===== src/rtl/calendar_pkg.sv =====
// calendar_pkg: parser state, ASCII constants and calendar helpers shared by uart_cmd_parser.
package calendar_pkg;
  typedef enum logic [1:0] {IDLE, DIGITS, TERM, CHECK} state_e;
  localparam logic [7:0] ASCII_CR = 8'h0D;
  localparam logic [7:0] ASCII_LF = 8'h0A;
  localparam logic [7:0] ASCII_0  = 8'h30;
  localparam logic [7:0] ASCII_9  = 8'h39;
  localparam logic [7:0] ASCII_T  = 8'h54;
  localparam logic [7:0] ASCII_TL = 8'h74;
  localparam logic [7:0] ASCII_D  = 8'h44;
  localparam logic [7:0] ASCII_DL = 8'h64;
  localparam logic [7:0] ASCII_K  = 8'h4B;
  localparam logic [7:0] ASCII_E  = 8'h45;
  function automatic logic [4:0] days_in_month(input logic [3:0] month, input logic [6:0] year);
    return (month == 4'd2) ? ((year[1:0] == 2'b00) ? 5'd29 : 5'd28) :
           (month == 4'd4 || month == 4'd6 || month == 4'd9 || month == 4'd11) ? 5'd30 : 5'd31;
  endfunction
  function automatic logic [6:0] bcd2bin(input logic [3:0] tens, input logic [3:0] ones);
    return 7'(tens) * 7'd10 + 7'(ones);
  endfunction
endpackage


===== src/rtl/inter_byte_timer.sv =====
// inter_byte_timer: countdown of the allowed gap between bytes of a frame.
module inter_byte_timer #(
  parameter int unsigned TIMEOUT_CYCLES = 500000
) (
  input  logic clk,
  input  logic rst,
  input  logic reload,
  input  logic run,
  output logic expired
);
  localparam int W = $clog2(TIMEOUT_CYCLES + 1);
  logic [W-1:0] cnt_q, cnt_d;
  always_comb cnt_d = reload ? W'(TIMEOUT_CYCLES - 1) : (run && cnt_q != '0) ? cnt_q - W'(1) : cnt_q;
  always_ff @(posedge clk) begin
    if (rst) cnt_q <= '0;
    else     cnt_q <= cnt_d;
  end
  assign expired = run && cnt_q == '0;
endmodule


===== src/rtl/uart_cmd_parser.sv =====
// uart_cmd_parser: decodes "T/D + 6 digits + CR/LF" set-commands into calendar load strobes.
// Define UART_CMD_ACK_EN to add a single-entry K/E acknowledge register toward the UART transmitter.
module uart_cmd_parser import calendar_pkg::*; #(
  parameter int unsigned CLK_HZ         = 50000000,
  parameter int unsigned TIMEOUT_MS     = 10,
  parameter int unsigned TIMEOUT_CYCLES = CLK_HZ / 1000 * TIMEOUT_MS
) (
  input  logic       CLK,
  input  logic       reset,
  input  logic       rx_valid,
  input  logic [7:0] rx_data,
  input  logic       rx_break,
  output logic       time_load,
  output logic [4:0] hour,
  output logic [5:0] minute,
  output logic [5:0] second,
  output logic       date_load,
  output logic [4:0] day,
  output logic [3:0] month,
  output logic [6:0] year,
  output logic       cmd_error,
  output logic       busy
`ifdef UART_CMD_ACK_EN
  , output logic       ack_valid
  , output logic [7:0] ack_data
  , input  logic       ack_ready
`endif
);
  state_e state_q, state_d;
  logic is_date_q, is_date_d;
  logic [2:0] cnt_q, cnt_d;
  logic [5:0][3:0] dig_q, dig_d;
  logic time_load_q, time_load_d, date_load_q, date_load_d, cmd_error_q, cmd_error_d;
  logic [4:0] hour_q, day_q;
  logic [5:0] minute_q, second_q;
  logic [3:0] month_q;
  logic [6:0] year_q;
  logic is_cmd, is_digit, is_term, expired, abort, take_digit;
  logic [6:0] f0, f1, f2;
  logic time_ok, date_ok, ok;

  assign is_cmd     = rx_data == ASCII_T || rx_data == ASCII_TL || rx_data == ASCII_D || rx_data == ASCII_DL;
  assign is_digit   = rx_data >= ASCII_0 && rx_data <= ASCII_9;
  assign is_term    = rx_data == ASCII_CR || rx_data == ASCII_LF;
  assign abort      = state_q != IDLE && rx_break;
  assign take_digit = state_q == DIGITS && rx_valid && is_digit && !rx_break;

  inter_byte_timer #(.TIMEOUT_CYCLES(TIMEOUT_CYCLES)) u_timer (
    .clk     (CLK),
    .rst     (reset),
    .reload  (rx_valid || state_q == IDLE),
    .run     (state_q == DIGITS || state_q == TERM),
    .expired (expired)
  );

  // Field order in the buffer is hh/mm/ss for time and dd/mm/yy for date.
  assign f0      = bcd2bin(dig_q[0], dig_q[1]);
  assign f1      = bcd2bin(dig_q[2], dig_q[3]);
  assign f2      = bcd2bin(dig_q[4], dig_q[5]);
  assign time_ok = f0 < 7'd24 && f1 < 7'd60 && f2 < 7'd60;
  assign date_ok = f1 >= 7'd1 && f1 <= 7'd12 && f0 >= 7'd1 && f0 <= {2'b00, days_in_month(f1[3:0], f2)};
  assign ok      = is_date_q ? date_ok : time_ok;

  always_ff @(posedge CLK) begin
    if (reset) state_q <= IDLE;
    else       state_q <= state_d;
  end

  always_comb begin
    state_d = state_q;
    if (abort) state_d = IDLE;
    else begin
      case (state_q)
        IDLE:    state_d = (rx_valid && is_cmd) ? DIGITS : IDLE;
        DIGITS:  state_d = rx_valid ? (!is_digit ? IDLE : (cnt_q == 3'd5) ? TERM : DIGITS) : expired ? IDLE : DIGITS;
        TERM:    state_d = rx_valid ? (is_term ? CHECK : IDLE) : expired ? IDLE : TERM;
        default: state_d = IDLE;
      endcase
    end
  end

  always_comb begin
    cmd_error_d = abort ||
                  (state_q == DIGITS && (rx_valid ? !is_digit : expired)) ||
                  (state_q == TERM && (rx_valid ? !is_term : expired)) ||
                  (state_q == CHECK && !ok);
    time_load_d = state_q == CHECK && !rx_break && ok && !is_date_q;
    date_load_d = state_q == CHECK && !rx_break && ok && is_date_q;
  end

  always_comb begin
    is_date_d = (state_q == IDLE && rx_valid && is_cmd) ? (rx_data == ASCII_D || rx_data == ASCII_DL) : is_date_q;
    cnt_d     = (state_q == IDLE) ? 3'd0 : take_digit ? cnt_q + 3'd1 : cnt_q;
    dig_d     = dig_q;
    if (take_digit) dig_d[cnt_q] = rx_data[3:0];
  end

  always_ff @(posedge CLK) begin
    if (reset) begin
      is_date_q   <= 1'b0;
      cnt_q       <= '0;
      dig_q       <= '0;
      time_load_q <= 1'b0;
      date_load_q <= 1'b0;
      cmd_error_q <= 1'b0;
    end else begin
      is_date_q   <= is_date_d;
      cnt_q       <= cnt_d;
      dig_q       <= dig_d;
      time_load_q <= time_load_d;
      date_load_q <= date_load_d;
      cmd_error_q <= cmd_error_d;
    end
  end

  always_ff @(posedge CLK) begin
    if (reset) begin
      hour_q   <= '0;
      minute_q <= '0;
      second_q <= '0;
      day_q    <= '0;
      month_q  <= '0;
      year_q   <= '0;
    end else begin
      if (time_load_d) begin
        hour_q   <= f0[4:0];
        minute_q <= f1[5:0];
        second_q <= f2[5:0];
      end
      if (date_load_d) begin
        day_q   <= f0[4:0];
        month_q <= f1[3:0];
        year_q  <= f2;
      end
    end
  end

  assign time_load = time_load_q;
  assign date_load = date_load_q;
  assign cmd_error = cmd_error_q;
  assign hour      = hour_q;
  assign minute    = minute_q;
  assign second    = second_q;
  assign day       = day_q;
  assign month     = month_q;
  assign year      = year_q;
  assign busy      = state_q != IDLE;

`ifdef UART_CMD_ACK_EN
  logic ack_valid_q;
  logic [7:0] ack_data_q;
  // A fresh result overwrites a pending one even if it is being accepted this cycle.
  always_ff @(posedge CLK) begin
    if (reset) begin
      ack_valid_q <= 1'b0;
      ack_data_q  <= '0;
    end else if (cmd_error_d || time_load_d || date_load_d) begin
      ack_valid_q <= 1'b1;
      ack_data_q  <= cmd_error_d ? ASCII_E : ASCII_K;
    end else if (ack_ready) ack_valid_q <= 1'b0;
  end
  assign ack_valid = ack_valid_q;
  assign ack_data  = ack_data_q;
`endif
endmodule


===== config.mk =====
export PLATFORM = asap7
export DESIGN_NAME = uart_cmd_parser
export DESIGN_NICKNAME = d
export VERILOG_FILES = /design/src/rtl/calendar_pkg.sv /design/src/rtl/inter_byte_timer.sv /design/src/rtl/uart_cmd_parser.sv
export SDC_FILE = /design/constraint.sdc
export NUM_CORES = 1
export LEC_CHECK = 0
export BUFFER_PORTS_ARGS = -buffer_cell BUFx3_ASAP7_75t_R
export CORE_MARGIN = 2
export CORE_UTILIZATION = 45
export CORNER = BC
export DETAILED_ROUTE_END_ITERATION = 8
export PLACE_DENSITY = 0.65
export SLEW_MARGIN = 20
export SYNTH_ARGS = -nofsm -noshare
export SYNTH_HDL_FRONTEND = slang
export SYNTH_SLANG_ARGS = --single-unit

===== constraint.sdc =====
# times in ps, capacitances in fF
create_clock -name CLK -period 695 [get_ports CLK]
set_input_delay 69.5 -clock CLK [delete_from_list [all_inputs] [get_ports CLK]]
set_output_delay 69.5 -clock CLK [all_outputs]
set_load 10 [all_outputs]

==> results.sh, run 1 <==
export IMPL_outcome="finished clean"
export IMPL_ys_types=33
export IMPL_tritoncts="built"
export IMPL_drcViolationCount=0
export IMPL_portBuffers=48
export IMPL_clkLatencyLatePin_ps=49
export IMPL_seq_area_um2=24.8
export IMPL_routedWlPerCell_um=2.05
export IMPL_syn2layout_area_growth_pct=9.45
export IMPL_power_frac_seq=0.516
export IMPL_die_h_um=16.2
export IMPL_finalHoldViolations=0
export IMPL_layout_nets=567
export IMPL_synth_top_cells_by_area="DFFHQNx1, OA211x2, NAND2x1"
export IMPL_setup_viol=0
export IMPL_ctsResizeCount=0
export IMPL_powerDensity_nw_per_um2=4900
export IMPL_syn_area_per_cell_um2=0.127
export IMPL_syn_nets=543
export IMPL_ant_nets=0
export IMPL_ctsLongestPathBuffers=2
export IMPL_maxSlewHeadroom=0.455
export IMPL_synthFlopType="DFFHQNx1"
export IMPL_drive_gt1_frac=0.368
export IMPL_rsz0062_at_grt="no"
export IMPL_dieWidth_um=16.2
export IMPL_peakVddDrop_uv=1560
export IMPL_drt_iter0_drc=213
export IMPL_period_needed_ps=460
export IMPL_comb_power_share=0.036
export IMPL_p_sw_frac=0.215
export IMPL_synth_seq_cells=85
export IMPL_final_util=0.509
export IMPL_async_flop_share=0
export IMPL_final_setup_skew_ps=3.45
export IMPL_root_buffer="BUFx4"
export IMPL_gp_congestion=0.564
export IMPL_period_share=0.662
export IMPL_numCtsBuffers=9
export IMPL_track_usage=0.0608
export IMPL_crit_type="reg -> reg"
export IMPL_cap_violations=0
export IMPL_htreeDepth=3
export IMPL_clockPowerShare=0.448
export IMPL_finalPower_uw=358
export IMPL_multi_input_area_um2=35.6
export IMPL_critPathRequiredTime_ps=736
export IMPL_p_int_uw=281
export IMPL_critical_path_max_fanout=30
export IMPL_grt_first_pass_wirelength_um=2070
export IMPL_start_kind="flop"
export IMPL_clk_pin_slew_ps=20
export IMPL_post_cts_setup_buffers=0
export IMPL_netSwitchingPower_uw=77.0
export IMPL_viasPerCell=6.98
export IMPL_holdWs_ps=35.3
export IMPL_final_fill_count=736
export IMPL_synth_area_leader_cell="DFFHQNx1"
export IMPL_hold_class="in -> reg"
export IMPL_synth_top_area_frac=0.371
export IMPL_setup_tns_ps=0
export IMPL_die_area_um2=262
export IMPL_hpwl_um=978
export IMPL_hold_path_depth=2
export IMPL_synth_seq_area_share=0.371
export IMPL_syn_instance_count=525
export IMPL_wl_um=1310
export IMPL_worstMarginPinSlew_ps=174
export IMPL_diodes=0
export IMPL_rows=44
export IMPL_via_count=4481
export IMPL_synth_area_um2=66.8
export IMPL_cp_end_kind="flop"
export IMPL_drv_slew=0
export IMPL_grt_max_degree=62
export IMPL_initial_utilization=0.465
export IMPL_power_leakage_nw=49.2
export IMPL_cts_sinks=85
export IMPL_grt_ovfl_total=0
export IMPL_core_um2=144
export IMPL_reg2reg_depth=9
export IMPL_fmax_ghz=2.17
export IMPL_worstPathArrival_ps=501
export IMPL_first_global_vias=4079
export IMPL_yosysWarningCount=1
export IMPL_postCtsHoldBufs=0
export IMPL_firstDrtPassIters=4
export IMPL_num_io_pins=49
[Yosys cell counts, types with 4 or more instances]
library cell	number
AND4x1	10
DFFHQNx1	85
NAND2x1	50
AND3x1	21
OR4x1	4
XNOR2x2	13
BUFx2	27
INVx1	77
OR3x1	29
OA211x2	57
OR2x2	7
AO21x1	9
AOI21x1	7
BUFx3	6
AOI211x1	6
FAx1	6
MAJx2	4
XOR2x2	11
AND2x2	15
OAI21x1	12
NOR2x1	19
OA21x2	29
[path summary, 6_finish.rpt]
| check | from | to | slack (ps) |
|---|---|---|---|
| worst max register to register | dig_q[8]$_SDFFE_PP0P_ | second[5]$_SDFFE_PP0P_ | 235 |
| worst min-delay path | reset | state_q[1]$_SDFF_PP0_ | 35 |
| worst max-delay path | dig_q[8]$_SDFFE_PP0P_ | second[5]$_SDFFE_PP0P_ | 235 |
| worst min register to register | year[4]$_SDFFE_PP0P_ | year[4]$_SDFFE_PP0P_ | 44 |
[state kept, by name, indices dropped and copies added, names as in the netlist]
signal         cells
is_date_q          1
u_timer.cnt_q     19
hour               5
day                5
cnt_q              3
time_load          1
date_load          1
dig_q             24
year               7
cmd_error          1
month              4
minute             6
second             6
state_q            2
[worst max-delay path, stage by stage (launching register included)]
cell and delay, ps:
DFFHQNx1 66, OR2x2 29, FAx1 87, INVx1 27, OA211x2 36, OA22x2 18, OA211x2 27, OR4x1 89
INVx1 40, OA211x2 27
[metrics by stage]
step | worst slack (ps) | cell area [µm²] | std cells
3_3_place_gp | 247 | 70.6 | 626
5_1_grt | 218 | 73.1 | 642
6_report | 235 | 73.1 | 642
4_1_cts | 239 | 73.1 | 642
2_1_floorplan | 333 | 66.8 | 525
3_5_place_dp | 237 | 70.6 | 626
[power by group through the flow]
stage	registers [mW]	logic, mW	clock network (mW)
finish	0.185	0.0128	0.161
global route	0.185	0.0134	0.167
global placement	0.192	0.0127	0
CTS	0.185	0.0128	0.162
floorplan	0.192	0.00969	0
detailed placement	0.192	0.0128	0
[layout by cell type (no fill, tap or decap), types with 4 or more instances in the layout]
cell type | netlist | routed
AND3x1 | 21 | 21
OA211x2 | 57 | 57
FAx1 | 6 | 6
NOR2x1 | 19 | 19
BUFx4 | 0 | 9
OA21x2 | 29 | 29
XOR2x2 | 11 | 11
MAJx2 | 4 | 4
OR2x2 | 7 | 7
AND4x1 | 10 | 10
AND2x2 | 15 | 15
AOI211x1 | 6 | 6
OAI21x1 | 12 | 12
AO21x1 | 9 | 9
BUFx3 | 6 | 49
OR3x1 | 29 | 29
NAND2x1 | 50 | 50
OR4x1 | 4 | 4
AOI21x1 | 7 | 7
DFFHQNx1 | 85 | 85
INVx1 | 77 | 77
XNOR2x2 | 13 | 13
[area by class of cell]
class                      instances  share of cell area
multi-input combinational        327               0.487
sequential                        85               0.339
timing repair buffer              49              0.0586
inverter                          77              0.0461
tap                               88              0.0351
clock buffer                      14              0.0319
clock inverter                     2             0.00239
[logic make-up after synthesis]
family,synth area share
DFF,0.371
and+or+nand+nor,0.227
AOI/OAI and AO/OA,0.222
xor gates and xnor gates,0.0576
buffers and inverters,0.0960
adders and majority gates,0.0262
[metal layers]
metal	routed length, µm	vias to the layer above	GRT usage	part of all wire
M7	0	-	0	0
M6	0	0	0	0
M5	33	0	0.0178	0.025
M4	75	38	0.0155	0.057
M3	620	174	0.115	0.47
M2	584	2463	0.147	0.44
M1	-	1806	-	-
No activity file was read; power rests on OpenSTA's default activity.
==> run 2: changes to the inputs <==
--- a/config.mk
+++ b/config.mk
@@ -5,12 +5,13 @@
 export SDC_FILE = /design/constraint.sdc
 export NUM_CORES = 1
 export LEC_CHECK = 0
+export ABC_AREA = 1
 export BUFFER_PORTS_ARGS = -buffer_cell BUFx3_ASAP7_75t_R
 export CORE_MARGIN = 2
 export CORE_UTILIZATION = 45
 export CORNER = BC
 export DETAILED_ROUTE_END_ITERATION = 8
-export PLACE_DENSITY = 0.65
+export PLACE_DENSITY = 0.67
 export SLEW_MARGIN = 20
 export SYNTH_ARGS = -nofsm -noshare
 export SYNTH_HDL_FRONTEND = slang
==> constraint.sdc (replaced) <==
# times in ps, capacitances in fF
create_clock -name CLK -period 420 [get_ports CLK]
set_input_delay 42 -clock CLK [delete_from_list [all_inputs] [get_ports CLK]]
set_output_delay 42 -clock CLK [all_outputs]
set_load 10 [all_outputs]
==> run 2 against run 1 <==
Against the previous run:
- sequential power grew 65%
- largest cell class unchanged
- first-iteration DRC count shrank 54%
- core utilization shrank 1.1 points
- highest routed layer unchanged
- die area grew 16%
- critical endpoint is now date_load$_SDFF_PP0_
- fmax grew 15%
==> results.sh, run 2 <==
export IMPL_layout_nets=705
export IMPL_period_share=0.949
export IMPL_fin_area_um2=88.2
export IMPL_synth_top_cells_by_area="DFFHQNx1, AOI21x1, OAI21x1"
export IMPL_ctsLongestPathBuffers=2
export IMPL_cap_violations=0
export IMPL_syn2layout_area_growth_pct=8.12
export IMPL_cts_sinks=85
export IMPL_grt_ovfl_total=0
export IMPL_clkLatencyLatePin_ps=49
export IMPL_synth_seq_area_share=0.304
export IMPL_drive_gt1_frac=0.223
export IMPL_powerDensity_nw_per_um2=6360
export IMPL_synthFlopType="DFFHQNx1"
export IMPL_multi_input_area_um2=48.8
export IMPL_critPathRequiredTime_ps=461
export IMPL_async_flop_share=0
export IMPL_final_fill_count=924
export IMPL_fmax_ghz=2.51
export IMPL_synth_seq_cells=85
export IMPL_place_inst=774
export IMPL_outcome="finished clean"
export IMPL_synth_most_common_cell="INVx1"
export IMPL_layout_common_cells="INVx1, AOI21x1, DFFHQNx1"
export IMPL_final_setup_skew_ps=3.72
export IMPL_ant_nets=0
export IMPL_largest_register="dig_q"
export IMPL_ys_types=33
export IMPL_hold_class="in -> reg"
export IMPL_postCtsHoldBufs=0
export IMPL_largest_reg_flops=24
export IMPL_drt_iter0_drc=99
export IMPL_final_util=0.498
export IMPL_htreeDepth=3
export IMPL_seq_area_um2=24.8
export IMPL_stdcell_count=790
export IMPL_via_count=5268
export IMPL_core_um2=177
export IMPL_diodes=0
export IMPL_grt_first_pass_wirelength_um=2310
export IMPL_portBuffers=48
export IMPL_synth_area_leader_cell="DFFHQNx1"
export IMPL_clk_pin_slew_ps=21
export IMPL_worstMarginPinSlew_ps=151
export IMPL_place_area_um2=86.1
export IMPL_syn_area_per_cell_um2=0.125
export IMPL_cp_end_kind="flop"
export IMPL_routedWlPerCell_um=1.76
export IMPL_power_leakage_nw=56.5
export IMPL_rsz0062_at_grt="no"
export IMPL_holdWs_ps=9.58
export IMPL_tritoncts="built"
export IMPL_maxSlewHeadroom=0.527
export IMPL_setup_tns_ps=0
export IMPL_die_h_um=17.5
export IMPL_setup_viol=0
export IMPL_rows=49
export IMPL_peakVddDrop_uv=2360
export IMPL_dieWidth_um=17.5
export IMPL_crit_type="reg -> reg"
export IMPL_synth_top_area_frac=0.304
export IMPL_wl_um=1390
export IMPL_firstDrtPassIters=2
export IMPL_post_cts_setup_buffers=0
export IMPL_critical_path_max_fanout=35
export IMPL_hpwl_um=1100
export IMPL_start_kind="flop"
export IMPL_final_common_cell="INVx1"
export IMPL_first_global_vias=4913
export IMPL_gp_congestion=0.548
export IMPL_numCtsBuffers=9
export IMPL_finalHoldViolations=0
export IMPL_root_buffer="BUFx4"
export IMPL_synth_area_um2=81.5
export IMPL_track_usage=0.0568
export IMPL_syn_nets=669
export IMPL_yosysWarningCount=1
export IMPL_period_needed_ps=399
export IMPL_worstPathArrival_ps=439
export IMPL_initial_utilization=0.460
export IMPL_die_area_um2=305
export IMPL_grt_max_degree=40
export IMPL_num_io_pins=49
export IMPL_ctsResizeCount=0
export IMPL_viasPerCell=6.67
export IMPL_ys_top_cells_by_count="INVx1, AOI21x1, DFFHQNx1"
export IMPL_syn_instance_count=651
export IMPL_drcViolationCount=0
export IMPL_drv_slew=0
-- run 2: changes by cell type in the layout (fill, tap and decap cells not counted), sizes merged, moves of 7 or more --
cell	change
AOI21	+80
OA211	-55
OAI21	+45
NOR2	+37
NAND3	+35
INV	+33
OR3	-27
AND4	-8
NAND2	+7
OA21	+7
OR2	-7
XOR2	+7
-- run 2: critical path, stage by stage, from the launching register on --
cell	delay, ps
DFFHQNx1	42
INVx1	13
NAND2x1	15
FAx1	93
NOR2x1	44
NAND2x1	22
OAI21x1	12
NAND3x1	18
AOI21x1	10
NOR2x1	15
NAND2x2	12
NOR3x2	9
BUFx6f	29
AND3x2	34
-- run 2: final cells by class --
type,instances,share of cell area
Clock buffer,13,0.0207
Clock inverter,3,0.00298
Inverter,109,0.0544
Multi-Input combinational cell,427,0.553
Sequential cell,85,0.281
Tap cell,98,0.0324
Timing Repair Buffer,55,0.0552
-- run 2: metrics by stage --
stage | power [mW] | worst slack (ps)
6_report | 0.560 | 21.4
5_1_grt | 0.573 | 0.574
4_1_cts | 0.564 | 23.3
3_5_place_dp | 0.345 | 21.8
3_3_place_gp | 0.345 | 25.0
2_1_floorplan | 0.338 | 52.7
-- run 2: kinds of logic (layout without fill, tap and decap cells) --
| group | after synthesis | count (layout) | share of synthesized area |
|---|---|---|---|
| adders and majority gates | 6 | 6 | 0.0150 |
| xor gates and xnor gates | 27 | 27 | 0.0540 |
| and+or+nand+nor | 200 | 200 | 0.262 |
| AOI/OAI and AO/OA | 194 | 194 | 0.267 |
| DFF | 85 | 85 | 0.304 |
| buffers and inverters | 139 | 180 | 0.0980 |
-- run 2: power breakdown --
part           switching, mW  internal (mW)
registers            0.00192          0.303
logic                 0.0183        0.00932
clock network          0.113          0.115
-- run 2: path summary, 6_finish.rpt --
path / from / endpoint / slack [ps] / cells past startpoint
worst max-delay path: dig_q[13]$_SDFFE_PP0P_ / date_load$_SDFF_PP0_ / 21 / 13
worst max register to register: dig_q[13]$_SDFFE_PP0P_ / date_load$_SDFF_PP0_ / 21 / 13
worst min register to register: hour[0]$_SDFFE_PP0P_ / hour[0]$_SDFFE_PP0P_ / 44 / 3
worst min-delay path: rx_data[0] / dig_q[4]$_SDFFE_PP0P_ / 10 / 2
-- run 2: routing by layer --
metal	track usage	wire length, µm	vias up
M7	0	0	-
M6	0	0	0
M5	0.0146	23	0
M4	0.0165	107	21
M3	0.106	645	208
M2	0.139	615	2878
M1	-	-	2161
==> run 3: changes to the inputs <==
--- a/config.mk
+++ b/config.mk
@@ -10,6 +10,7 @@
 export CORE_MARGIN = 2
 export CORE_UTILIZATION = 45
 export CORNER = BC
+export CTS_BUF_LIST = BUFx2_ASAP7_75t_R BUFx4_ASAP7_75t_R BUFx8_ASAP7_75t_R
 export DETAILED_ROUTE_END_ITERATION = 8
 export PLACE_DENSITY = 0.67
 export SLEW_MARGIN = 20
==> run 3 against run 2 <==
Against the previous run:
- routed wire length unchanged
- fmax about the same
- final cell count unchanged
- clock power decreased by 16%
- power decreased by 6.4%
- hold slack improved by 0.095 ps
- sequential power about the same
- via count decreased by 0.13%
- core utilization decreased by 0.23 points
- setup slack got worse by 0.36 ps
- critical endpoint unchanged
- largest power group unchanged
- highest routed layer unchanged
==> results.sh, run 3 (synthesized netlist as in run 2, its figures left out) <==
export IMPL_outcome="finished clean"
export IMPL_worstMarginPinSlew_ps=152
export IMPL_period_needed_ps=399
export IMPL_final_common_cell="INVx1"
export IMPL_seq_area_um2=24.8
export IMPL_hpwl_um=1100
export IMPL_first_global_vias=4910
export IMPL_ant_nets=0
export IMPL_largest_register="dig_q"
export IMPL_routedWlPerCell_um=1.76
export IMPL_hp_start="rx_data[0]"
export IMPL_diodes=0
export IMPL_root_buffer="BUFx4"
export IMPL_powerDensity_nw_per_um2=5980
export IMPL_cap_violations=0
export IMPL_critPathRequiredTime_ps=461
export IMPL_gp_congestion=0.548
export IMPL_firstDrtPassIters=2
export IMPL_stdcell_count=790
export IMPL_dieWidth_um=17.5
export IMPL_clk_pin_slew_ps=20
export IMPL_via_count=5261
export IMPL_ctsResizeCount=0
export IMPL_worstPathArrival_ps=440
export IMPL_track_usage=0.0568
export IMPL_hold_class="in -> reg"
export IMPL_initial_utilization=0.460
export IMPL_preCtsSetupSlack_ps=21.8
export IMPL_place_inst=774
export IMPL_core_um2=177
export IMPL_start_kind="flop"
export IMPL_die_h_um=17.5
export IMPL_post_cts_setup_buffers=0
export IMPL_ctsLongestPathBuffers=2
export IMPL_die_area_um2=305
export IMPL_rows=49
export IMPL_tritoncts="built"
export IMPL_maxSlewHeadroom=0.526
export IMPL_layout_common_cells="INVx1, AOI21x1, DFFHQNx1"
export IMPL_syn2layout_area_growth_pct=7.62
export IMPL_peakVddDrop_uv=1610
export IMPL_period_share=0.950
export IMPL_drive_gt1_frac=0.223
export IMPL_final_util=0.495
export IMPL_final_fill_count=931
export IMPL_wl_um=1390
export IMPL_critical_path_max_fanout=35
export IMPL_setup_viol=0
export IMPL_drt_iter0_drc=102
export IMPL_postCtsHoldBufs=0
export IMPL_startpoint="dig_q[13]$_SDFFE_PP0P_"
export IMPL_cts_sinks=85
export IMPL_final_setup_skew_ps=3.60
export IMPL_drv_slew=0
export IMPL_crit_type="reg -> reg"
export IMPL_setup_tns_ps=0
export IMPL_grt_ovfl_total=0
export IMPL_portBuffers=48
export IMPL_grt_first_pass_wirelength_um=2310
export IMPL_fin_ws_ps=21.0
export IMPL_layout_nets=705
export IMPL_power_leakage_nw=56.0
export IMPL_drcViolationCount=0
export IMPL_fmax_ghz=2.51
export IMPL_htreeDepth=3
export IMPL_holdWs_ps=9.67
export IMPL_largest_reg_flops=24
export IMPL_num_io_pins=49
export IMPL_cp_end_kind="flop"
export IMPL_finalHoldViolations=0
export IMPL_rsz0062_at_grt="no"
export IMPL_worst_r2r_startpoint="dig_q[13]$_SDFFE_PP0P_"
export IMPL_grt_max_degree=40
export IMPL_multi_input_area_um2=48.8
export IMPL_viasPerCell=6.66
export IMPL_clkLatencyLatePin_ps=49
export IMPL_numCtsBuffers=9
==> run 3: where the power goes <==
part / internal (mW) / leakage, nW / switching (mW)
combinational: 0.00932 / 40.8 / 0.0183
sequential: 0.303 / 13.9 / 0.00192
clock: 0.0796 / 1.28 / 0.112
==> run 3: layout make-up <==
type | count | area share
Tap cell | 98 | 0.0326
Timing Repair Buffer | 55 | 0.0555
Multi-Input combinational cell | 427 | 0.556
Clock buffer | 11 | 0.0145
Sequential cell | 85 | 0.282
Inverter | 109 | 0.0547
Clock inverter | 5 | 0.00465
==> run 3: worst paths after layout <==
path	slack, ps	depth (start not counted)	endpoint
hold reg to reg	44	3	hour[0]$_SDFFE_PP0P_
setup reg to reg	21	13	date_load$_SDFF_PP0_
setup / recovery	21	13	date_load$_SDFF_PP0_
hold / removal	10	2	dig_q[4]$_SDFFE_PP0P_
==> run 3: routing by layer <==
layer	wire (µm)	vias to the layer above	GRT usage
M6	0	0	0
M1	-	2161	-
M4	107	20	0.0165
M3	644	204	0.106
M7	0	-	0
M2	617	2876	0.139
M5	23	0	0.0146
==> run 3: per-stage QoR <==
stage	cell area (µm²)	power [mW]
finish	87.8	0.524
global route	87.8	0.537
CTS	87.8	0.528
detailed placement	86.1	0.345
global placement	86.1	0.345
floorplan	81.5	0.338
==> run 3: critical path, stage by stage (launching register included) <==
cell	delay [ps]
DFFHQNx1	42
INVx1	13
NAND2x1	15
FAx1	93
NOR2x1	44
NAND2x1	22
OAI21x1	12
NAND3x1	18
AOI21x1	10
NOR2x1	15
NAND2x2	12
NOR3x2	9
BUFx6f	29
AND3x2	34
